$ cat config.mk
export PLATFORM = asap7
export DESIGN_NAME = scan_display_mux
export DESIGN_NICKNAME = d
export VERILOG_FILES = /design/src/rtl/display_pkg.sv /design/src/rtl/rr_next_idx.sv /design/src/rtl/scan_display_mux.sv
export SDC_FILE = /design/constraint.sdc
export NUM_CORES = 1
export LEC_CHECK = 0
export ABC_CLOCK_PERIOD_IN_PS = 880
export BUFFER_PORTS_ARGS = -buffer_cell BUFx4_ASAP7_75t_R
export CORE_MARGIN = 0.75
export CORE_UTILIZATION = 35
export CORNER = BC
export CTS_BUF_LIST = BUFx16f_ASAP7_75t_R
export DETAILED_ROUTE_END_ITERATION = 12
export SETUP_SLACK_MARGIN = 10.0
export SLEW_MARGIN = 20
export SYNTH_ARGS = -nofsm -noshare
export SYNTH_HDL_FRONTEND = slang
export SYNTH_SLANG_ARGS = --single-unit
$ cat constraint.sdc
# times in ps, capacitances in fF
create_clock -name clk -period 880 [get_ports clk]
set_input_delay 176 -clock clk [delete_from_list [all_inputs] [get_ports clk]]
set_output_delay 176 -clock clk [all_outputs]
set_load 0.5 [all_outputs]
$ cat src/rtl/display_pkg.sv
// display_pkg: shared constants and helpers for the scanned display mux.
//   DIGIT_W     - width of one digit value (hex nibble).
//   MAX_DIGITS  - widest digit bank supported; masks are zero-extended to this.
//   clog2_u     - ceiling log2 for deriving index and counter widths.
//   highest_set - index of the highest set bit of a mask, 0 for an empty mask.
package display_pkg;

    localparam int unsigned DIGIT_W    = 4;
    localparam int unsigned MAX_DIGITS = 16;

    function automatic int unsigned clog2_u(input int unsigned value);
        int unsigned result;
        int unsigned span;
        result = 0;
        span   = 1;
        while (span < value) begin
            span   = span << 1;
            result = result + 1;
        end
        return result;
    endfunction

    function automatic int unsigned highest_set(input logic [MAX_DIGITS-1:0] mask);
        int unsigned pos;
        pos = 0;
        for (int unsigned i = 0; i < MAX_DIGITS; i++) begin
            if (mask[i]) begin
                pos = i;
            end
        end
        return pos;
    endfunction

endpackage

$ cat src/rtl/rr_next_idx.sv
// rr_next_idx: combinational circular next-set-bit finder.
//   mask         - candidate slots, bit i set means slot i may be selected.
//   idx          - currently selected slot.
//   force_lowest - ignore idx and return the lowest set bit.
//   nxt          - next set bit strictly above idx, wrapping to the lowest set
//                  bit; 0 when mask is empty.
//   any          - mask has at least one bit set.
module rr_next_idx #(
    parameter int N  = 8,
    parameter int AW = 3
) (
    input  logic [N-1:0]  mask,
    input  logic [AW-1:0] idx,
    input  logic          force_lowest,
    output logic [AW-1:0] nxt,
    output logic          any
);

    logic [AW-1:0] lowest;
    logic [AW-1:0] above;
    logic          found;

    always_comb begin
        lowest = '0;
        above  = '0;
        found  = 1'b0;

        // Scan downward so the last hit is the lowest set bit.
        for (int unsigned i = N; i > 0; i--) begin
            if (mask[i-1]) begin
                lowest = AW'(i - 1);
            end
        end

        // First set bit strictly above the current slot.
        for (int unsigned i = 0; i < N; i++) begin
            if (!found && mask[i] && (i > 32'(idx))) begin
                above = AW'(i);
                found = 1'b1;
            end
        end

        any = |mask;
        nxt = (force_lowest || !found) ? lowest : above;
    end

endmodule

$ cat src/rtl/scan_display_mux.sv
// scan_display_mux: time-multiplexed scanner for a bank of seven-segment digits.
// Rotates through the enabled digit slots, TICK_DIV clocks per slot, with the
// first BLANK_CYC clocks of each slot dark to suppress ghosting. Digit data and
// the enable mask are double-buffered: load captures into staging, and staging
// is committed to the displayed shadow copy only at a frame boundary.
//   clk        - sole clock, rising edge.
//   rst        - synchronous, active-low reset.
//   digits     - staging digit values, digit i in bits [4i+3:4i].
//   en_mask    - staging enable mask, bit i set means digit i is scanned.
//   load       - single-cycle capture strobe for digits/en_mask.
//   out        - value of the selected digit (registered).
//   an         - encoded index of the selected digit (registered).
//   an_valid   - an/out drive a lit digit; low means all digits dark.
//   frame_done - one-cycle pulse per frame boundary.
//   pending    - staged data is waiting for a frame boundary.
module scan_display_mux
    import display_pkg::*;
#(
    parameter  int N_DIGITS  = 8,
    parameter  int TICK_DIV  = 100000,
    parameter  int BLANK_CYC = 16,
    localparam int AW        = clog2_u(N_DIGITS)
) (
    input  logic                        clk,
    input  logic                        rst,
    input  logic [DIGIT_W*N_DIGITS-1:0] digits,
    input  logic [N_DIGITS-1:0]         en_mask,
    input  logic                        load,
    output logic [DIGIT_W-1:0]          out,
    output logic [AW-1:0]               an,
    output logic                        an_valid,
    output logic                        frame_done,
    output logic                        pending
);

    localparam int CW = clog2_u(TICK_DIV);

    typedef logic [N_DIGITS-1:0][DIGIT_W-1:0] digit_bank_t;

    logic [CW-1:0]       cnt;
    logic [AW-1:0]       idx;
    digit_bank_t         dig_st;
    digit_bank_t         dig_sh;
    logic [N_DIGITS-1:0] mask_st;
    logic [N_DIGITS-1:0] mask_sh;

    logic                slot_end;
    logic                boundary;
    logic                commit;
    digit_bank_t         commit_dig;
    logic [N_DIGITS-1:0] commit_mask;
    logic [N_DIGITS-1:0] eff_mask;
    logic [AW-1:0]       nxt;
    logic                any;

    always_comb begin
        slot_end = (cnt == CW'(TICK_DIV - 1));
        // The frame closes on the last slot of the highest enabled digit; with
        // nothing enabled every slot is a complete (dark) frame.
        boundary = slot_end &&
                   ((mask_sh == '0) ||
                    (32'(idx) == highest_set(MAX_DIGITS'(mask_sh))));
        commit   = boundary && (pending || load);

        // A load on the boundary cycle bypasses staging and lands directly.
        commit_dig  = load ? digit_bank_t'(digits) : dig_st;
        commit_mask = load ? en_mask : mask_st;

        eff_mask = commit ? commit_mask : mask_sh;
    end

    rr_next_idx #(
        .N  (N_DIGITS),
        .AW (AW)
    ) u_next (
        .mask         (eff_mask),
        .idx          (idx),
        .force_lowest (commit),
        .nxt          (nxt),
        .any          (any)
    );

    always_ff @(posedge clk) begin
        if (!rst) begin
            cnt        <= '0;
            idx        <= '0;
            dig_st     <= '0;
            mask_st    <= '1;
            dig_sh     <= '0;
            mask_sh    <= '1;
            pending    <= 1'b0;
            out        <= '0;
            an         <= '0;
            an_valid   <= 1'b0;
            frame_done <= 1'b0;
        end else begin
            if (slot_end) begin
                cnt <= '0;
                idx <= any ? nxt : '0;
            end else begin
                cnt <= cnt + CW'(1);
            end

            if (load) begin
                dig_st  <= digit_bank_t'(digits);
                mask_st <= en_mask;
            end

            if (commit) begin
                dig_sh  <= commit_dig;
                mask_sh <= commit_mask;
                pending <= 1'b0;
            end else if (load) begin
                pending <= 1'b1;
            end

            out        <= dig_sh[idx];
            an         <= idx;
            an_valid   <= (int'(cnt) >= BLANK_CYC) && mask_sh[idx];
            frame_done <= boundary;
        end
    end

endmodule
$ cat asap7_excerpts/config.mk
# Some lines of asap7/config.mk
# A value set with ?= is a default, which the design's own settings replace.
export DONT_USE_CELLS          = *x1p*_ASAP7* *xp*_ASAP7*
export DONT_USE_CELLS          += SDF* ICG*
export PLACE_DENSITY ?= 0.60
export MIN_ROUTING_LAYER       ?= M2
export MIN_CLK_ROUTING_LAYER   ?= M4
export MAX_ROUTING_LAYER       ?= M7
$ cat asap7_excerpts/tech.lef
# Some lines of asap7/lef/asap7_tech_1x_201209.lef
LAYER M2
  TYPE ROUTING ;
  DIRECTION HORIZONTAL ;
  WIDTH 0.018 ;
  PITCH 0.045 0.036 ;
END M2
LAYER M3
  TYPE ROUTING ;
  DIRECTION VERTICAL ;
  PITCH 0.036 ;
  WIDTH 0.018 ;
END M3
LAYER M4
  TYPE ROUTING ;
  DIRECTION HORIZONTAL ;
  PITCH 0.048 ;
  WIDTH 0.024 ;
END M4
LAYER M5
  TYPE ROUTING ;
  DIRECTION VERTICAL ;
  PITCH 0.048 ;
  WIDTH 0.024 ;
END M5
LAYER M6
  TYPE ROUTING ;
  DIRECTION HORIZONTAL ;
  PITCH 0.064 ;
  WIDTH 0.032 ;
END M6
LAYER M7
  TYPE ROUTING ;
  DIRECTION VERTICAL ;
  PITCH 0.064 ;
  WIDTH 0.032 ;
  TYPE ROUTING ;
  DIRECTION VERTICAL ;
END M7
# Some lines of asap7/lef/asap7sc7p5t_28_R_1x_220121a.lef
SITE asap7sc7p5t
  CLASS CORE ;
  SIZE 0.054 BY 0.270 ;
END asap7sc7p5t
$ cat asap7_excerpts/setRC.tcl
# Some lines of asap7/setRC.tcl
# kohm/um and fF/um, for estimates until the routed wires are extracted.
set_layer_rc -layer M2 -resistance 4.62311E-02 -capacitance 1.84542E-01
set_layer_rc -layer M3 -resistance 3.63251E-02 -capacitance 1.53955E-01
set_layer_rc -layer M4 -resistance 2.03083E-02 -capacitance 1.89434E-01
set_layer_rc -layer M5 -resistance 1.93005E-02 -capacitance 1.71593E-01
set_layer_rc -layer M6 -resistance 1.18619E-02 -capacitance 1.76146E-01
set_layer_rc -layer M7 -resistance 1.25311E-02 -capacitance 1.47030E-01
set_wire_rc -signal -resistance 3.23151E-02 -capacitance 1.73323E-01
set_wire_rc -clock -resistance 5.13971E-02 -capacitance 1.44549E-01
$ cat asap7_excerpts/cells.lib
/* An excerpt, not the whole library; the values are those that the flow read. It holds, for a
   selection of cell families, the type with the most instances after synthesis of run 1. It also
   covers part of the worst setup path after synthesis of run 1. Some of that path's arcs have their
   delay table, in full. Of an arc's conditions, only those that set its delay on the path are kept.
   All files have the units and conditions of the first. Everything else is left out. */
/* asap7/lib/NLDM/asap7sc7p5t_INVBUF_RVT_FF_nldm_220122.lib.gz */
library (asap7sc7p5t_INVBUF_RVT_FF_nldm_211120) {
  delay_model : table_lookup;
  capacitive_load_unit (1,ff);
  leakage_power_unit : "1pW";
  time_unit : "1ps";
  voltage_unit : "1V";
  nom_temperature : 0;
  nom_voltage : 0.77;
  operating_conditions (PVT_0P77V_0C) {
    process : 1;
    temperature : 0;
    voltage : 0.77;
  }
  lu_table_template (delay_template_7x7_x1) {
    variable_1 : input_net_transition;
    variable_2 : total_output_net_capacitance;
  }
  cell (BUFx2_ASAP7_75t_R) {
    area : 0.0729;
    pin (Y) {
      direction : output;
      function : "A";
      timing () {
        related_pin : "A";
        timing_sense : positive_unate;
        timing_type : combinational;
        cell_rise (delay_template_7x7_x1) {
          index_1 ("5, 10, 20, 40, 80, 160, 320");
          index_2 ("1.44, 2.88, 5.76, 11.52, 23.04, 46.08, 92.16");
          values ( \
            "12.833, 15.1458, 19.2469, 27.0069, 42.2618, 72.6543, 133.354", \
            "14.375, 16.6819, 20.7855, 28.5441, 43.7948, 74.1835, 134.892", \
            "17.1077, 19.4002, 23.4934, 31.2509, 46.5124, 76.8973, 137.61", \
            "20.8177, 23.184, 27.2907, 35.1222, 50.3904, 80.7705, 141.482", \
            "25.6039, 28.1015, 32.3042, 40.0777, 55.4388, 85.8452, 146.558", \
            "31.6728, 34.398, 38.8072, 46.5747, 61.8341, 92.0182, 152.527", \
            "38.4882, 41.6179, 46.4592, 54.3858, 69.8277, 100.137, 160.306" \
          );
        }
      }
    }
    pin (A) {
      direction : input;
      capacitance : 0.577042;
      rise_capacitance : 0.577042;
      fall_capacitance : 0.576706;
    }
  }
}
/* asap7/lib/NLDM/asap7sc7p5t_OA_RVT_FF_nldm_211120.lib.gz */
library (asap7sc7p5t_OA_RVT_FF_nldm_211120) {
  lu_table_template (delay_template_7x7_x1) {
    variable_1 : input_net_transition;
    variable_2 : total_output_net_capacitance;
  }
  cell (OA211x2_ASAP7_75t_R) {
    area : 0.11664;
    pin (Y) {
      direction : output;
      function : "(A1 * B * C) + (A2 * B * C)";
      timing () {
        related_pin : "B";
        timing_sense : positive_unate;
        timing_type : combinational;
        when : "(A1 * !A2 * C)";
        cell_rise (delay_template_7x7_x1) {
          index_1 ("5, 10, 20, 40, 80, 160, 320");
          index_2 ("1.44, 2.88, 5.76, 11.52, 23.04, 46.08, 92.16");
          values ( \
            "19.9853, 22.859, 27.6357, 35.9594, 51.4934, 81.8854, 142.439", \
            "21.0047, 23.8775, 28.6563, 36.9866, 52.5196, 82.9174, 143.468", \
            "23.1398, 26.0131, 30.7879, 39.1017, 54.6335, 85.0333, 145.587", \
            "26.4805, 29.3783, 34.2161, 42.6223, 58.17, 88.5883, 149.136", \
            "31.1731, 34.1676, 39.0616, 47.5133, 63.1819, 93.7542, 154.264", \
            "36.3598, 39.571, 44.6272, 53.0895, 68.7343, 99.3143, 159.993", \
            "40.5788, 44.1709, 49.7275, 58.5501, 74.2858, 104.497, 165.414" \
          );
        }
      }
    }
    pin (A1) {
      direction : input;
      capacitance : 0.541166;
      rise_capacitance : 0.536639;
      fall_capacitance : 0.541166;
    }
    pin (A2) {
      direction : input;
      capacitance : 0.570419;
      rise_capacitance : 0.570067;
      fall_capacitance : 0.570419;
    }
    pin (B) {
      direction : input;
      capacitance : 0.437017;
      rise_capacitance : 0.437017;
      fall_capacitance : 0.430291;
    }
    pin (C) {
      direction : input;
      capacitance : 0.447261;
      rise_capacitance : 0.447261;
      fall_capacitance : 0.439142;
    }
  }
}
/* asap7/lib/NLDM/asap7sc7p5t_SIMPLE_RVT_FF_nldm_211120.lib.gz */
library (asap7sc7p5t_SIMPLE_RVT_FF_nldm_250407) {
  lu_table_template (delay_template_7x7) {
    variable_1 : input_net_transition;
    variable_2 : total_output_net_capacitance;
  }
  cell (AND2x2_ASAP7_75t_R) {
    area : 0.08748;
    cell_leakage_power : 91.3895;
    leakage_power () {
      value : 91.3895;
    }
    pin (Y) {
      direction : output;
      function : "(A * B)";
    }
    pin (A) {
      direction : input;
      capacitance : 0.565527;
      rise_capacitance : 0.565527;
      fall_capacitance : 0.554236;
    }
    pin (B) {
      direction : input;
      capacitance : 0.577011;
      rise_capacitance : 0.576139;
      fall_capacitance : 0.577011;
    }
  }
  cell (NAND2x1_ASAP7_75t_R) {
    area : 0.08748;
    cell_leakage_power : 73.0228;
    leakage_power () {
      value : 73.0228;
    }
    pin (Y) {
      direction : output;
      function : "(!A) + (!B)";
    }
    pin (A) {
      direction : input;
      capacitance : 1.07898;
      rise_capacitance : 1.07898;
      fall_capacitance : 1.04531;
    }
    pin (B) {
      direction : input;
      capacitance : 1.08055;
      rise_capacitance : 1.07894;
      fall_capacitance : 1.08055;
    }
  }
  cell (OR2x2_ASAP7_75t_R) {
    area : 0.08748;
    pin (Y) {
      direction : output;
      function : "(A) + (B)";
      timing () {
        related_pin : "B";
        timing_sense : positive_unate;
        timing_type : combinational;
        cell_rise (delay_template_7x7) {
          index_1 ("5, 10, 20, 40, 80, 160, 320");
          index_2 ("1.44, 2.88, 5.76, 11.52, 23.04, 46.08, 92.16");
          values ( \
            "13.5232, 15.8733, 20.0137, 27.7897, 43.0677, 73.4896, 134.273", \
            "15.043, 17.3886, 21.5341, 29.3215, 44.5975, 75.0388, 135.819", \
            "17.8193, 20.1622, 24.3099, 32.0981, 47.3896, 77.8063, 138.588", \
            "21.6832, 24.0893, 28.3038, 36.1642, 51.4196, 81.8846, 142.66", \
            "26.7702, 29.2902, 33.576, 41.4152, 56.7025, 87.1543, 147.935", \
            "33.2783, 36.071, 40.5396, 48.4281, 63.6392, 94.0728, 154.962", \
            "41.3801, 44.5787, 49.4787, 57.5926, 72.8219, 103.213, 164.019" \
          );
        }
      }
    }
    pin (A) {
      direction : input;
      capacitance : 0.574119;
      rise_capacitance : 0.561511;
      fall_capacitance : 0.574119;
    }
    pin (B) {
      direction : input;
      capacitance : 0.572042;
      rise_capacitance : 0.572042;
      fall_capacitance : 0.571471;
    }
  }
}
/* asap7/lib/NLDM/asap7sc7p5t_SEQ_RVT_FF_nldm_220123.lib */
library (asap7sc7p5t_SEQ_RVT_FF_nldm_220123) {
  cell (DFFHQNx1_ASAP7_75t_R) {
    area : 0.2916;
    leakage_power () {
      value : 150.698;
    }
    pin (QN) {
      direction : output;
      function : "IQN";
    }
    pin (CLK) {
      direction : input;
      capacitance : 0.52201;
      rise_capacitance : 0.517449;
      fall_capacitance : 0.52201;
    }
    pin (D) {
      direction : input;
      capacitance : 0.62135;
      rise_capacitance : 0.62135;
      fall_capacitance : 0.619256;
    }
    ff (IQN,IQNN) {
      clocked_on : "CLK";
      next_state : "!D";
    }
  }
}
# Word-level counts from Yosys, hierarchy flattened
# Cells that the tools add are included.
# W data, S select, Z words.
[totals]
register_bits = 110
latch_bits = 0
ramBits = 0
rom_bits = 0
input_bits = 43
output_inout_bits = 10
elab_cells = 106
memories = 0
[op_classes]
add_sub_neg = 1
multipliers = 0
div = 0
magnitude_cmp = 9
n_eq_ne = 2
shift = 0
n_mux = 38
n_bitwise = 1
reduce_logical = 30
[ops]
columns = ["operator", "n"]
rows = [
  ["$mux W32", 7],
  ["$mux W3", 14],
  ["$eq A3 B32 Y1", 1],
  ["$add A17 B1 Y17 const B", 1],
  ["$eq A17 B17 Y1 const B", 1],
  ["$ge A17 B5 Y1 const B", 1],
  ["$logic_and A1 B1 Y1", 16],
  ["$mux W8", 2],
  ["$bmux W4 S3", 1],
  ["$gt A3 B3 Y1 const A", 4],
  ["$mux W1", 10],
  ["$logic_not A8 Y1", 1],
  ["$reduce_or A8 Y1", 1],
  ["$logic_not A1 Y1", 7],
  ["$gt A2 B3 Y1 const A", 2],
  ["$lt A3 B4 Y1 const B", 1],
  ["$mux W2", 2],
  ["$mux W4", 1],
  ["$reduce_or A2 Y1", 2],
  ["$bmux W1 S3", 1],
  ["$gt A1 B3 Y1 const A", 1],
  ["$logic_or A1 B1 Y1", 3],
  ["$not A1 Y1", 1],
]

# Logic depth before layout (Yosys ltp)
# Gate-level depths: netlist of run 1.
[logic_depth]
word_depth = 42
mapped_depth = 13
ltp_nobuf = 10

# Modules after synthesis
# A second synthesis of run 1 with hierarchy kept.
[unflattened]
cells_unflattened = 632
hier_area_um2 = 81.488
[by_module_without_submodules]
columns = ["mod", "n_inst", "cells_each", "area_each_um2", "seq_area_each_um2"]
rows = [
  ["scan_display_mux", 1, 585, 76.924, 32.076],
  ["rr_next_idx", 1, 47, 4.564, 0.000],
]

# Least setup slack after synthesis of run 1
# No wires, ideal clock.
[synth_path]
path_kind = "input -> register"
start = "in load"
end = "reg idx[1]"
setup_ps = 10.1
arrival_time_ps = 431.3
required_time_ps = 869.9
setup_slack_ps = 438.6
cell_stages = 11
path_buffers = 1
path_cell_list = "BUFx2 OR2x2 OA211x2 AND5x1 AOI211x1 AND3x2 AO33x2 AO221x1 OA21x2 OR4x1 OA211x2"
[synth_between]
elab_chain_len = 33
elab_cells_between_ends = 49
classes_between = "mux: 25; reduce/logical: 24"
[synth_rtl]
columns = ["element", "line_no", "text"]
rows = [
  ["start, declared", "scan_display_mux.sv:28", "input logic load,"],
  ["$logic_or A1 B1 Y1", "scan_display_mux.sv:63", "commit = boundary && (pending || load);"],
  ["$logic_and A1 B1 Y1", "scan_display_mux.sv:63", ""],
  ["$mux W8", "-", ""],
  ["$logic_and A1 B1 Y1", "rr_next_idx.sv:37", "if (!found && mask[i] && (i > 32'(idx))) begin"],
  ["$mux W1", "rr_next_idx.sv:37", ""],
  ["$logic_not A1 Y1", "rr_next_idx.sv:37", ""],
  ["$logic_and A1 B1 Y1 (2 in a row)", "rr_next_idx.sv:37", ""],
  ["$mux W1", "rr_next_idx.sv:37", ""],
  ["[15 not listed]", "-", ""],
  ["$mux W1", "rr_next_idx.sv:37", ""],
  ["$logic_not A1 Y1", "rr_next_idx.sv:37", ""],
  ["$logic_and A1 B1 Y1 (2 in a row)", "rr_next_idx.sv:37", ""],
  ["$mux W1", "rr_next_idx.sv:37", ""],
  ["$logic_not A1 Y1", "rr_next_idx.sv:44", "nxt = (force_lowest || !found) ? lowest : above;"],
  ["$logic_or A1 B1 Y1", "rr_next_idx.sv:44", ""],
  ["$mux W3", "rr_next_idx.sv:44", ""],
  ["$mux W3 (*)", "scan_display_mux.sv:99", "idx <= any ? nxt : '0;"],
  ["end signal, assigned", "scan_display_mux.sv:99", ""],
  ["end, declared", "scan_display_mux.sv:41", "logic [AW-1:0] idx;"],
]
# Every way passes the cells marked *; elsewhere a longest branch is shown, timed or not.
# A chain may end at the register's enable or synchronous reset.

# Worst setup path in the final report of run 1
# Same ends and word-level chain as after synthesis.

# The excerpt's cells in the synthesized netlist of run 1
[synth_cell_usage]
columns = ["lib_cell", "n", "total_area_um2"]
rows = [
  ["DFFHQNx1", 110, 32.076],
  ["NAND2x1", 75, 6.561],
  ["AND2x2", 58, 5.074],
  ["OA211x2", 54, 6.299],
  ["BUFx2", 36, 2.624],
  ["OR2x2", 27, 2.362],
  ["types not in the excerpt (30)", 260, 24.538],
  ["all cells", 620, 79.534],
]

# Worst setup path after synthesis of run 1, arc by arc
# No wires, ideal clock.
[synth_path_start]
path_kind = "input -> register"
port_arrival_ps = 176.0
[synth_path_arcs]
columns = ["lib_cell", "pins", "edge_in_out", "in_slew_ps", "load_cap_fF", "arc_delay_ps", "t_out_ps"]
rows = [
  ["BUFx2", "A->Y", "rise->rise", 0.0, 8.41, 21.3, 197.3],
  ["OR2x2", "B->Y", "rise->rise", 27.7, 2.43, 20.9, 218.2],
  ["OA211x2", "B->Y", "rise->rise", 11.1, 0.56, 19.5, 237.7],
  ["AND5x1", "E->Y", "rise->rise", 7.8, 1.06, 30.6, 268.3],
  ["AOI211x1", "C->Y", "rise->fall", 14.7, 1.92, 11.7, 280.0],
  ["AND3x2", "C->Y", "fall->fall", 31.0, 4.33, 24.8, 304.8],
  ["AO33x2", "A3->Y", "fall->fall", 14.0, 1.51, 32.9, 337.6],
  ["AO221x1", "C->Y", "fall->fall", 11.4, 2.30, 27.5, 365.2],
  ["OA21x2", "A2->Y", "fall->fall", 16.4, 1.31, 20.0, 385.2],
  ["OR4x1", "A->Y", "fall->fall", 7.9, 0.43, 21.2, 406.3],
  ["OA211x2", "B->Y", "fall->fall", 8.4, 0.62, 25.0, 431.3],
]
[synth_path_end]
arrival_time_ps = 431.3
required_time_ps = 869.9
setup_slack_ps = 438.6

==> out/metrics.yaml, run 1 <==
run_status:
  outcome: "completed"
yosys:
  synth-async-reset-ratio: 0
  synth_comb_area_leader: "simple AND/OR/NAND/NOR gates"
  synthXorXnorAreaFrac: 0.00605
  synthCells: 620
  synth_flop_cell: "DFFHQNx1"
  synth.ff_latch_count: 110
  yosysWarnings: 1
  yosys.area_share.simple: 0.320
  yosys.area_share.adder: 0
  seq_area_frac_synth: 0.403
  yosysUniqueCellTypes: 36
  synth_area_sq_um: 79.5
  syn_avg_cell_area_sq_um: 0.128
  syn_nets: 663
  synth-compound-area-share: 0.206
timing:
  clock.fmax_ghz: 2.02
  worst_pin_slew_ps: 276
  finalHoldViolations: 0
  slew_violations: 0
  rsz0062_at_grt: "no"
  fin_tns_setup_ps: 0
  post-route-period-util: 0.562
  clock_skew_ps: 4.37
  maxSlewHeadroom: 0.139
  setup_viol: 0
  min_period_ps: 494
drt:
  drt_first_pass_iters: 3
  post_drt_wl_per_cell_microns: 1.94
  wl_m3_microns: 715
  drtAntennaViolNets: 0
  highest_layer: "M5"
  drc: 0
  drtIter0Drc: 188
  drt_wl_total_microns: 1470
  routed_via_density: 7.04
  num_vias: 5332
  wl_m2_microns: 611
  dr_wl_m4_microns: 94
floorplan:
  rows: 55
  die_x_microns: 16.6
  die_area_sq_um: 275
  dieHeight_microns: 16.6
  core_region_area_sq_um: 224
  ioPinCount: 53
  initial_utilization: 0.355
cts:
  postCtsSetupBuffers: 0
  cts.sinks: 110
  cts_resized: 0
  cts_buffers: 9
  clockBufferDepth: 2
  cts_tree: "done"
  clk_latency_ps: 40
  clk_pin_slew_worst_paths_ps: 14
  htree_levels: 3
  cts-root-buf: "BUFx16f"
  cts_hold_buf: 0
grt:
  grt_pass1_vias: 5083
  grt_usage: 0.0656
  grt_max_degree: 95
  grt_pass1_wl_microns: 2390
  grt-ovfl-total: 0
placed_design:
  dpl.cell_count: 741
  dp_hpwl_microns: 1020
  place.gp.congestion: 0.552
  portBuffers: 52
setup_path:
  criticalPathCategory: "input pin to flop"
  worst-r2r-setup-slack_ps: 393
  cp_slowest_stage_delay_ps: 43
  cp_data_arrival_time_ps: 527
  cp.required_ps: 913
  cp_slowest_cell: "AOI211x1"
  crit_path_start_kind: "input pin"
  crit_chain: "BUFx4 -> INVx1 -> AND2x2 -> OR3x1 -> BUFx3 -> AOI211x1 -> AO221x1 -> OA21x2 -> OR4x1 -> OA211x2"
  crit_fanout: 82
  critPathCaptureType: "flop"
power:
  p_per_area_nw_per_um2: 4610
  power.total_mw: 0.407
  ir_worst_vdd_mv: 1.67
  p_leak_nw: 59.5
finish:
  drive_gt1_frac: 0.365
  antenna_cells: 0
  area_growth_pct: 11.0
  final_cells: 757
  nNetsFinal: 685
hold_path:
  min_path_type: "flop to flop"
job:
  maxCapViolCount: 0
==> cell usage after synthesis, types with 2 or more instances <==
cell type / count / area, sq um
AO32x1: 2 / 0.233
AND3x1: 31 / 2.71
OAI21x1: 12 / 1.40
BUFx2: 36 / 2.62
NAND3x1: 5 / 0.802
OR4x1: 9 / 0.919
BUFx3: 3 / 0.262
OR5x1: 2 / 0.233
AO21x1: 45 / 3.94
DFFHQNx1: 110 / 32.1
INVx1: 37 / 1.62
AOI21x1: 3 / 0.350
BUFx6f: 3 / 0.437
AND2x2: 58 / 5.07
XOR2x2: 3 / 0.481
AO221x1: 3 / 0.437
AND5x1: 2 / 0.233
OR3x1: 18 / 1.57
OA21x2: 17 / 1.74
OR2x2: 27 / 2.36
OA211x2: 54 / 6.30
NAND2x1: 75 / 6.56
AND4x1: 11 / 1.12
AOI211x1: 4 / 0.700
NOR2x1: 38 / 3.32
AO31x2: 2 / 0.467
==> critical path: cells and delay by family <==
kind,cells,cell delay (ps)
buffers and inverters,3,92
and+or+nand+nor,3,56
AOI/OAI and AO/OA,4,127
==> registers in the layout, indices dropped and copies added (netlist names) <==
register and flops:
frame_done 1, an_valid 1, cnt 17, mask_sh 8
an 3, dig_sh 32, out 4, pending 1
dig_st 32, mask_st 8, idx 3
==> kinds of logic after synthesis <==
logic type,Yosys count
AND/OR/NAND/NOR,279
AO/OA/AOI/OAI,147
flip-flops,110
buffers and inverters,81
XOR/XNOR,3
==> layout by cell type, fill, tap and decap left out, drive strengths merged, types with 2 or more instances in the layout <==
master,count
XOR2,3
OR3,18
AOI211,4
AOI21,3
OA211,54
AND2,59
AND4,11
NAND2,75
OAI21,12
DFFHQN,110
BUF,63
INV,45
AO21,45
AO32,2
AO31,2
OR5,2
AND3,32
NOR2,38
OR4,9
OR2,27
AO221,3
AND5,2
NAND3,6
OA21,17
==> where the power goes <==
group          total [mW]  internal, mW  switching, mW
clock               0.177        0.0980         0.0788
combinational      0.0332        0.0177         0.0154
sequential          0.197         0.194        0.00301
total               0.407         0.310         0.0973
==> layer usage <==
| metal | GRT usage | vias to the layer above |
|---|---|---|
| M6 | 0 | 0 |
| M5 | 0.0193 | 0 |
| M3 | 0.131 | 249 |
| M1 | - | 2158 |
| M7 | 0 | - |
| M4 | 0.0210 | 46 |
| M2 | 0.148 | 2879 |
==> final cells by class <==
cell class | instances | area (sq um)
fillers | 1072 | 135
multi-input cells | 429 | 42.3
flip-flops and latches | 110 | 32.1
repair buffers | 54 | 5.48
well taps | 110 | 3.21
clock buffers | 9 | 2.89
inverters | 38 | 1.68
clock inverters | 7 | 0.612
==> per-stage QoR <==
stage          area (sq um)  worst slack, ps  hold WS (ps)  utilization
4_1_cts                88.3              416          46.2        0.395
3_5_place_dp           84.8              374          45.8        0.379
6_report               88.3              386          46.0        0.395
2_1_floorplan          79.5              439          44.2            -
5_1_grt                88.3              409          47.1        0.395
3_3_place_gp           84.8              381          45.3        0.379
==> final timing paths <==
path,depth (start not counted),from,endpoint
worst max-delay path,10,load,idx[1]
worst max register to register,11,idx[0],idx[1]
worst min register to register,2,mask_st[0],mask_st[0]
worst min-delay path,2,mask_st[0],mask_st[0]
Note: power is estimated with default switching activity, not from simulation.
==> run 2: changes to the inputs <==
--- a/config.mk
+++ b/config.mk
@@ -5,7 +5,7 @@
 export SDC_FILE = /design/constraint.sdc
 export NUM_CORES = 1
 export LEC_CHECK = 0
-export ABC_CLOCK_PERIOD_IN_PS = 880
+export ABC_CLOCK_PERIOD_IN_PS = 470
 export BUFFER_PORTS_ARGS = -buffer_cell BUFx4_ASAP7_75t_R
 export CORE_MARGIN = 0.75
 export CORE_UTILIZATION = 35
==> constraint.sdc (replaced) <==
# times in ps, capacitances in fF
create_clock -name clk -period 470 [get_ports clk]
set_input_delay 94 -clock clk [delete_from_list [all_inputs] [get_ports clk]]
set_output_delay 94 -clock clk [all_outputs]
set_load 0.5 [all_outputs]
==> run 2 against run 1 <==
  * Wire length grew 1.0%
  * Sequential cell count stayed put
  * Critical path depth unchanged
  * Combinational power increased by 85%
  * Non-clock buffer count grew 5
  * First-iteration DRC count fell by 15%
  * Clock power rose by 99%
  * Cell count increased by 0.66%
  * Setup slack worse by 270 ps
  * Register-to-register slack got worse by 280 ps
  * Total power increased by 93%
  * Sequential power up 87%
  * Critical endpoint unchanged
  * Largest cell class unchanged
==> out/metrics.yaml, run 2 (synthesis results as in run 1) <==
cts:
  cts-root-buf: "BUFx16f"
  cts_hold_buf: 0  # unchanged
  clockBufferDepth: 2  # unchanged
  htree_levels: 3  # unchanged
  cts_resized: 0  # unchanged
  cts.sinks: 110  # unchanged
  cts_buffers: 9  # unchanged
  cts_tree: "done"
  clk_latency_ps: 42  # +2 ps
  clk_pin_slew_worst_paths_ps: 11  # -3 ps
  postCtsSetupBuffers: 0  # unchanged
timing:
  slew_violations: 0  # unchanged
  worst_pin_slew_ps: 196  # -80.1 ps
  maxSlewHeadroom: 0.389  # +0.250
  setup_viol: 0  # unchanged
  post-route-period-util: 0.749
  min_period_ps: 352
  fin_tns_setup_ps: 0  # unchanged
  rsz0062_at_grt: "no"
  finalHoldViolations: 0  # unchanged
  whs_ps: 45.5  # -0.493 ps
  clock_skew_ps: 6.78  # +2.41 ps
  clock.fmax_ghz: 2.84
power:
  p_leak_nw: 60.5  # +1.6%
  p_per_area_nw_per_um2: 8780  # +90%
  ir_worst_vdd_mv: 3.42  # +100%
  power.total_mw: 0.784  # +93%
grt:
  grt-ovfl-total: 0  # unchanged
  grt_usage: 0.0661  # +0.000484
  grt_pass1_wl_microns: 2410  # +0.75%
  grt_pass1_vias: 5042  # -0.81%
  grt_max_degree: 95  # unchanged
floorplan:
  dieHeight_microns: 16.6  # unchanged
  die_area_sq_um: 275  # unchanged
  rows: 55  # unchanged
  core_region_area_sq_um: 224  # unchanged
  die_x_microns: 16.6  # unchanged
  ioPinCount: 53  # unchanged
  initial_utilization: 0.355  # unchanged
placed_design:
  portBuffers: 52  # unchanged
  place.gp.congestion: 0.541  # -2.0%
  dp_hpwl_microns: 1050  # +2.3%
  place_area_sq_um: 85.2  # +0.52%
  dpl.cell_count: 746  # +0.67%
setup_path:
  cp_slowest_cell: "DFFHQNx1"
  cp_top_family: "compound AO/OA/AOI/OAI gates"
  path_buf_inv: 0  # -3
  worst-r2r-setup-slack_ps: 118  # -275 ps
  cp.required_ps: 505  # -407 ps
  crit_path_start_kind: "flop"
  cp_data_arrival_time_ps: 388  # -140 ps
  crit_fanout: 12  # -85%
  cp_slowest_stage_delay_ps: 68  # +25 ps
  crit_chain: "OR2x2 -> OR2x2 -> AND4x1 -> OA31x2 -> OR3x1 -> AOI211x1 -> AO221x1 -> OA21x2 -> OR4x1 -> OA211x2"
  crit_top_cell: "OR2x2"
  rr_worst_depth: 10  # -1
  critPathCaptureType: "flop"
  criticalPathCategory: "flop to flop"
  worst-path-stages: 10  # unchanged
finish:
  design_area_sq_um: 89.2  # +1.1%
  final_cells: 762  # +0.66%
  top_regs: "dig_sh (32), dig_st (32), cnt (17)"
  nNetsFinal: 690  # +0.73%
  drive_gt1_frac: 0.371  # +0.00641
  layout_commonest_cell: "DFFHQNx1"
  area_growth_pct: 12.2
  final_cell_mix: "DFFHQNx1 (110), NAND2x1 (75), AND2x2 (58), OA211x2 (54), BUFx4 (52)"
  antenna_cells: 0  # unchanged
drt:
  drtIter0Drc: 160  # -15%
  drt_first_pass_iters: 4  # +1
  dr_wl_m4_microns: 96  # +2.1%
  routed_via_density: 6.96  # -1.1%
  num_vias: 5307  # -0.47%
  highest_layer: "M5"
  wl_m2_microns: 619  # +1.3%
  drt_wl_total_microns: 1480  # +1.0%
  wl_m3_microns: 723  # +1.1%
  drtAntennaViolNets: 0  # unchanged
  post_drt_wl_per_cell_microns: 1.94  # +0.36%
  drc: 0  # unchanged
run_status:
  outcome: "completed"
hold_path:
  holdPathStages: 2  # unchanged
  min_path_type: "flop to flop"
job:
  maxCapViolCount: 0  # unchanged
run 2: changes by cell type in the layout (fill, tap and decap cells not counted), sizes merged:
cell / delta
INV: -2
BUF: +6
CKINVDC: +1
run 2: worst register-to-register path: cells and delay by family (launching register included):
kind	cells	stage delay, ps
AOI/OAI and AO/OA	5	144
and+or+nand+nor	5	139
DFF	1	68
run 2: layer usage:
metal / global-route usage / vias to the layer above
M6: 0 / 0
M1: - / 2168
M7: 0 / -
M3: 0.131 / 241
M5: 0.0185 / 0
M4: 0.0195 / 49
M2: 0.152 / 2849
run 2: worst paths after layout:
kind,to,start
max reg2reg,idx[1],idx[2]
max,idx[1],idx[2]
min,mask_st[1],mask_st[1]
min reg2reg,mask_st[1],mask_st[1]
run 2: cell type report:
cell class | instances | area [sq um]
fill | 1061 | 135
multi-input combinational | 429 | 42.3
sequential | 110 | 32.1
timing repair buffer | 59 | 5.92
clock buffer | 10 | 3.21
tap | 110 | 3.21
inverter | 38 | 1.68
clock inverter | 6 | 0.802
run 2: stage by stage:
step / utilization / worst slack [ps]
after floorplan: - / 111
after global placement: 0.381 / 86.4
after detailed placement: 0.381 / 83.3
after CTS: 0.399 / 119
after global routing: 0.399 / 110
final: 0.399 / 118
run 2: power by group:
group	total, mW	leakage (nW)	switching (mW)	internal, mW
sequential	0.369	17.5	0.00570	0.363
clock	0.353	3.73	0.151	0.202
combinational	0.0613	39.3	0.0288	0.0324
total	0.784	60.5	0.186	0.598
==> run 3: changes to the inputs <==
--- a/config.mk
+++ b/config.mk
@@ -5,7 +5,7 @@
 export SDC_FILE = /design/constraint.sdc
 export NUM_CORES = 1
 export LEC_CHECK = 0
-export ABC_CLOCK_PERIOD_IN_PS = 470
+export ABC_CLOCK_PERIOD_IN_PS = 335
 export BUFFER_PORTS_ARGS = -buffer_cell BUFx4_ASAP7_75t_R
 export CORE_MARGIN = 0.75
 export CORE_UTILIZATION = 35
==> constraint.sdc (replaced) <==
# times in ps, capacitances in fF
create_clock -name clk -period 335 [get_ports clk]
set_input_delay 67 -clock clk [delete_from_list [all_inputs] [get_ports clk]]
set_output_delay 67 -clock clk [all_outputs]
set_load 0.5 [all_outputs]
==> run 3 against run 2 <==
  * Count of clock-buffer cells in the layout unchanged
  * Core utilization up 0.59 points
  * First-iteration DRC count down 19%
  * Wire length down 2.2%
  * Combinational power up 49%
  * Sequential share of layout area down 0.47 points
  * Worst hold slack about the same
==> out/metrics.yaml, run 3 (synthesis results as in run 1) <==
run_status:
  outcome: "completed"
setup_path:
  rr_worst_depth: 11  # +1
  critPathCaptureType: "flop"
  cp.required_ps: 370  # -136 ps
  cp_data_arrival_time_ps: 354  # -33 ps
  path_buf_inv: 1  # +1
  startpoint: "mask_sh[5]"
  cp_slowest_cell: "DFFHQNx2"
  timing.rr.start: "mask_sh[5]"
  cp_top_family: "compound AO/OA/AOI/OAI gates"
  cp_slowest_stage_delay_ps: 53  # -15 ps
  crit_top_cell: "AND4x1"
  crit_fanout: 8  # -4
  worst-path-stages: 11  # +1
  crit_chain: "AND4x1 -> NAND2x1 -> AND4x1 -> OA31x2 -> BUFx3 -> OAI21x1 -> AO33x2 -> AO221x1 -> OA21x2 -> OR4x1 -> OA211x2"
  criticalPathCategory: "flop to flop"
  crit_path_start_kind: "flop"
timing:
  finalHoldViolations: 0  # unchanged
  fin_tns_setup_ps: 0  # unchanged
  maxSlewHeadroom: 0.247  # -0.142
  clock_skew_ps: 3.34  # -3.45 ps
  setup_viol: 0  # unchanged
  rsz0062_at_grt: "yes"
  min_period_ps: 319  # -32.6 ps
  whs_ps: 45.5  # -0.0210 ps
  clock.fmax_ghz: 3.13  # +10%
  slew_violations: 0  # unchanged
  worst_pin_slew_ps: 241  # +45.4 ps
  post-route-period-util: 0.954  # +0.205
drt:
  drt_wl_total_microns: 1450  # -2.2%
  drtIter0Drc: 129  # -19%
  routed_via_density: 6.81  # -2.2%
  dr_wl_m4_microns: 97  # +1.0%
  drtAntennaViolNets: 0  # unchanged
  drc: 0  # unchanged
  post_drt_wl_per_cell_microns: 1.86  # -4.0%
  drt_first_pass_iters: 4  # unchanged
  wl_m3_microns: 691  # -4.4%
  wl_m2_microns: 608  # -1.8%
  num_vias: 5285  # -0.41%
finish:
  final_cell_mix: "DFFHQNx1 (107), NAND2x1 (75), AND2x2 (58), OA211x2 (54), BUFx4 (52)"
  antenna_cells: 0  # unchanged
  nNetsFinal: 704  # +2.0%
  fillerInstances: 1066  # +0.47%
  area_growth_pct: 13.8
  drive_gt1_frac: 0.390  # +0.0192
  layout_commonest_cell: "DFFHQNx1"
  top_regs: "dig_sh (32), dig_st (32), cnt (17)"
grt:
  grt_pass1_vias: 5099  # +1.1%
  grt_max_degree: 83  # -13%
  grt_usage: 0.0651  # -0.000971
  grt_pass1_wl_microns: 2380  # -1.3%
  grt-ovfl-total: 0  # unchanged
cts:
  cts_buffers: 9  # unchanged
  clockBufferDepth: 2  # unchanged
  cts_tree: "done"
  htree_levels: 3  # unchanged
  clk_pin_slew_worst_paths_ps: 10  # about the same
  clk_latency_ps: 40  # -2 ps
  cts-root-buf: "BUFx16f"
  cts.sinks: 110  # unchanged
  cts_hold_buf: 0  # unchanged
floorplan:
  ioPinCount: 53  # unchanged
  rows: 55  # unchanged
  die_x_microns: 16.6  # unchanged
  initial_utilization: 0.355  # unchanged
  die_area_sq_um: 275  # unchanged
  core_region_area_sq_um: 224  # unchanged
  dieHeight_microns: 16.6  # unchanged
hold_path:
  holdPathStages: 2  # unchanged
  min_path_type: "flop to flop"
  hold_path_startpoint: "mask_st[4]"
power:
  ir_worst_vdd_mv: 3.89  # +14%
  p_per_area_nw_per_um2: 12200  # +39%
  p_leak_nw: 62.2  # +2.8%
job:
  maxCapViolCount: 0  # unchanged
placed_design:
  portBuffers: 52  # unchanged
  place.gp.congestion: 0.552  # +2.0%
  dp_hpwl_microns: 1050  # +0.75%
run 3: cell type report:
type,count,area [sq um],area share
Clock buffer,10,3.21,0.0354
Clock inverter,6,0.773,0.00853
Inverter,38,1.68,0.0185
Multi-Input combinational cell,429,42.4,0.468
Sequential cell,110,32.1,0.355
Tap cell,110,3.21,0.0354
Timing Repair Buffer,73,7.20,0.0795
run 3: worst register-to-register path, stage by stage, from the launching register on:
cell,delay [ps]
DFFHQNx2,53
AND4x1,29
NAND2x1,14
AND4x1,27
OA31x2,28
BUFx3,19
OAI21x1,14
AO33x2,34
AO221x1,29
OA21x2,22
OR4x1,22
OA211x2,25
run 3: where the power goes:
| group | total (mW) | leakage (nW) | switching, mW | internal, mW |
|---|---|---|---|---|
| clock | 0.497 | 3.74 | 0.213 | 0.284 |
| sequential | 0.517 | 17.6 | 0.00698 | 0.510 |
| combinational | 0.0913 | 40.9 | 0.0420 | 0.0493 |
run 3: path summary, 6_finish.rpt:
path / slack (ps) / to
max: 16 / idx[1]
min: 45 / mask_st[4]
max reg2reg: 16 / idx[1]
min reg2reg: 45 / mask_st[4]
run 3: what timing repair did:
item                       in CTS  in global routing
resized for setup               0                  4
setup endpoints to repair       0                  2
setup buffers                   0                  0
run 3: through the flow:
| stage | area, sq um | instances | power, mW | setup WS, ps | utilization |
|---|---|---|---|---|---|
| finish | 90.5 | 776 | 1.11 | 15.5 | 0.405 |
| global placement | 86.5 | 760 | 0.622 | 10.4 | 0.387 |
| detailed placement | 86.5 | 760 | 0.622 | 8.39 | 0.387 |
| CTS | 90.5 | 776 | 1.11 | 15.7 | 0.404 |
| floorplan | 79.6 | 620 | 0.597 | 11.6 | - |
| global route | 90.5 | 776 | 1.13 | 9.20 | 0.405 |
run 3: metal layers:
metal / track usage / vias up / share of wire
M6: 0 / 0 / 0
M2: 0.149 / 2812 / 0.42
M3: 0.126 / 222 / 0.48
M4: 0.0241 / 55 / 0.067
M7: 0 / - / 0
M5: 0.0189 / 0 / 0.035
M1: - / 2196 / -
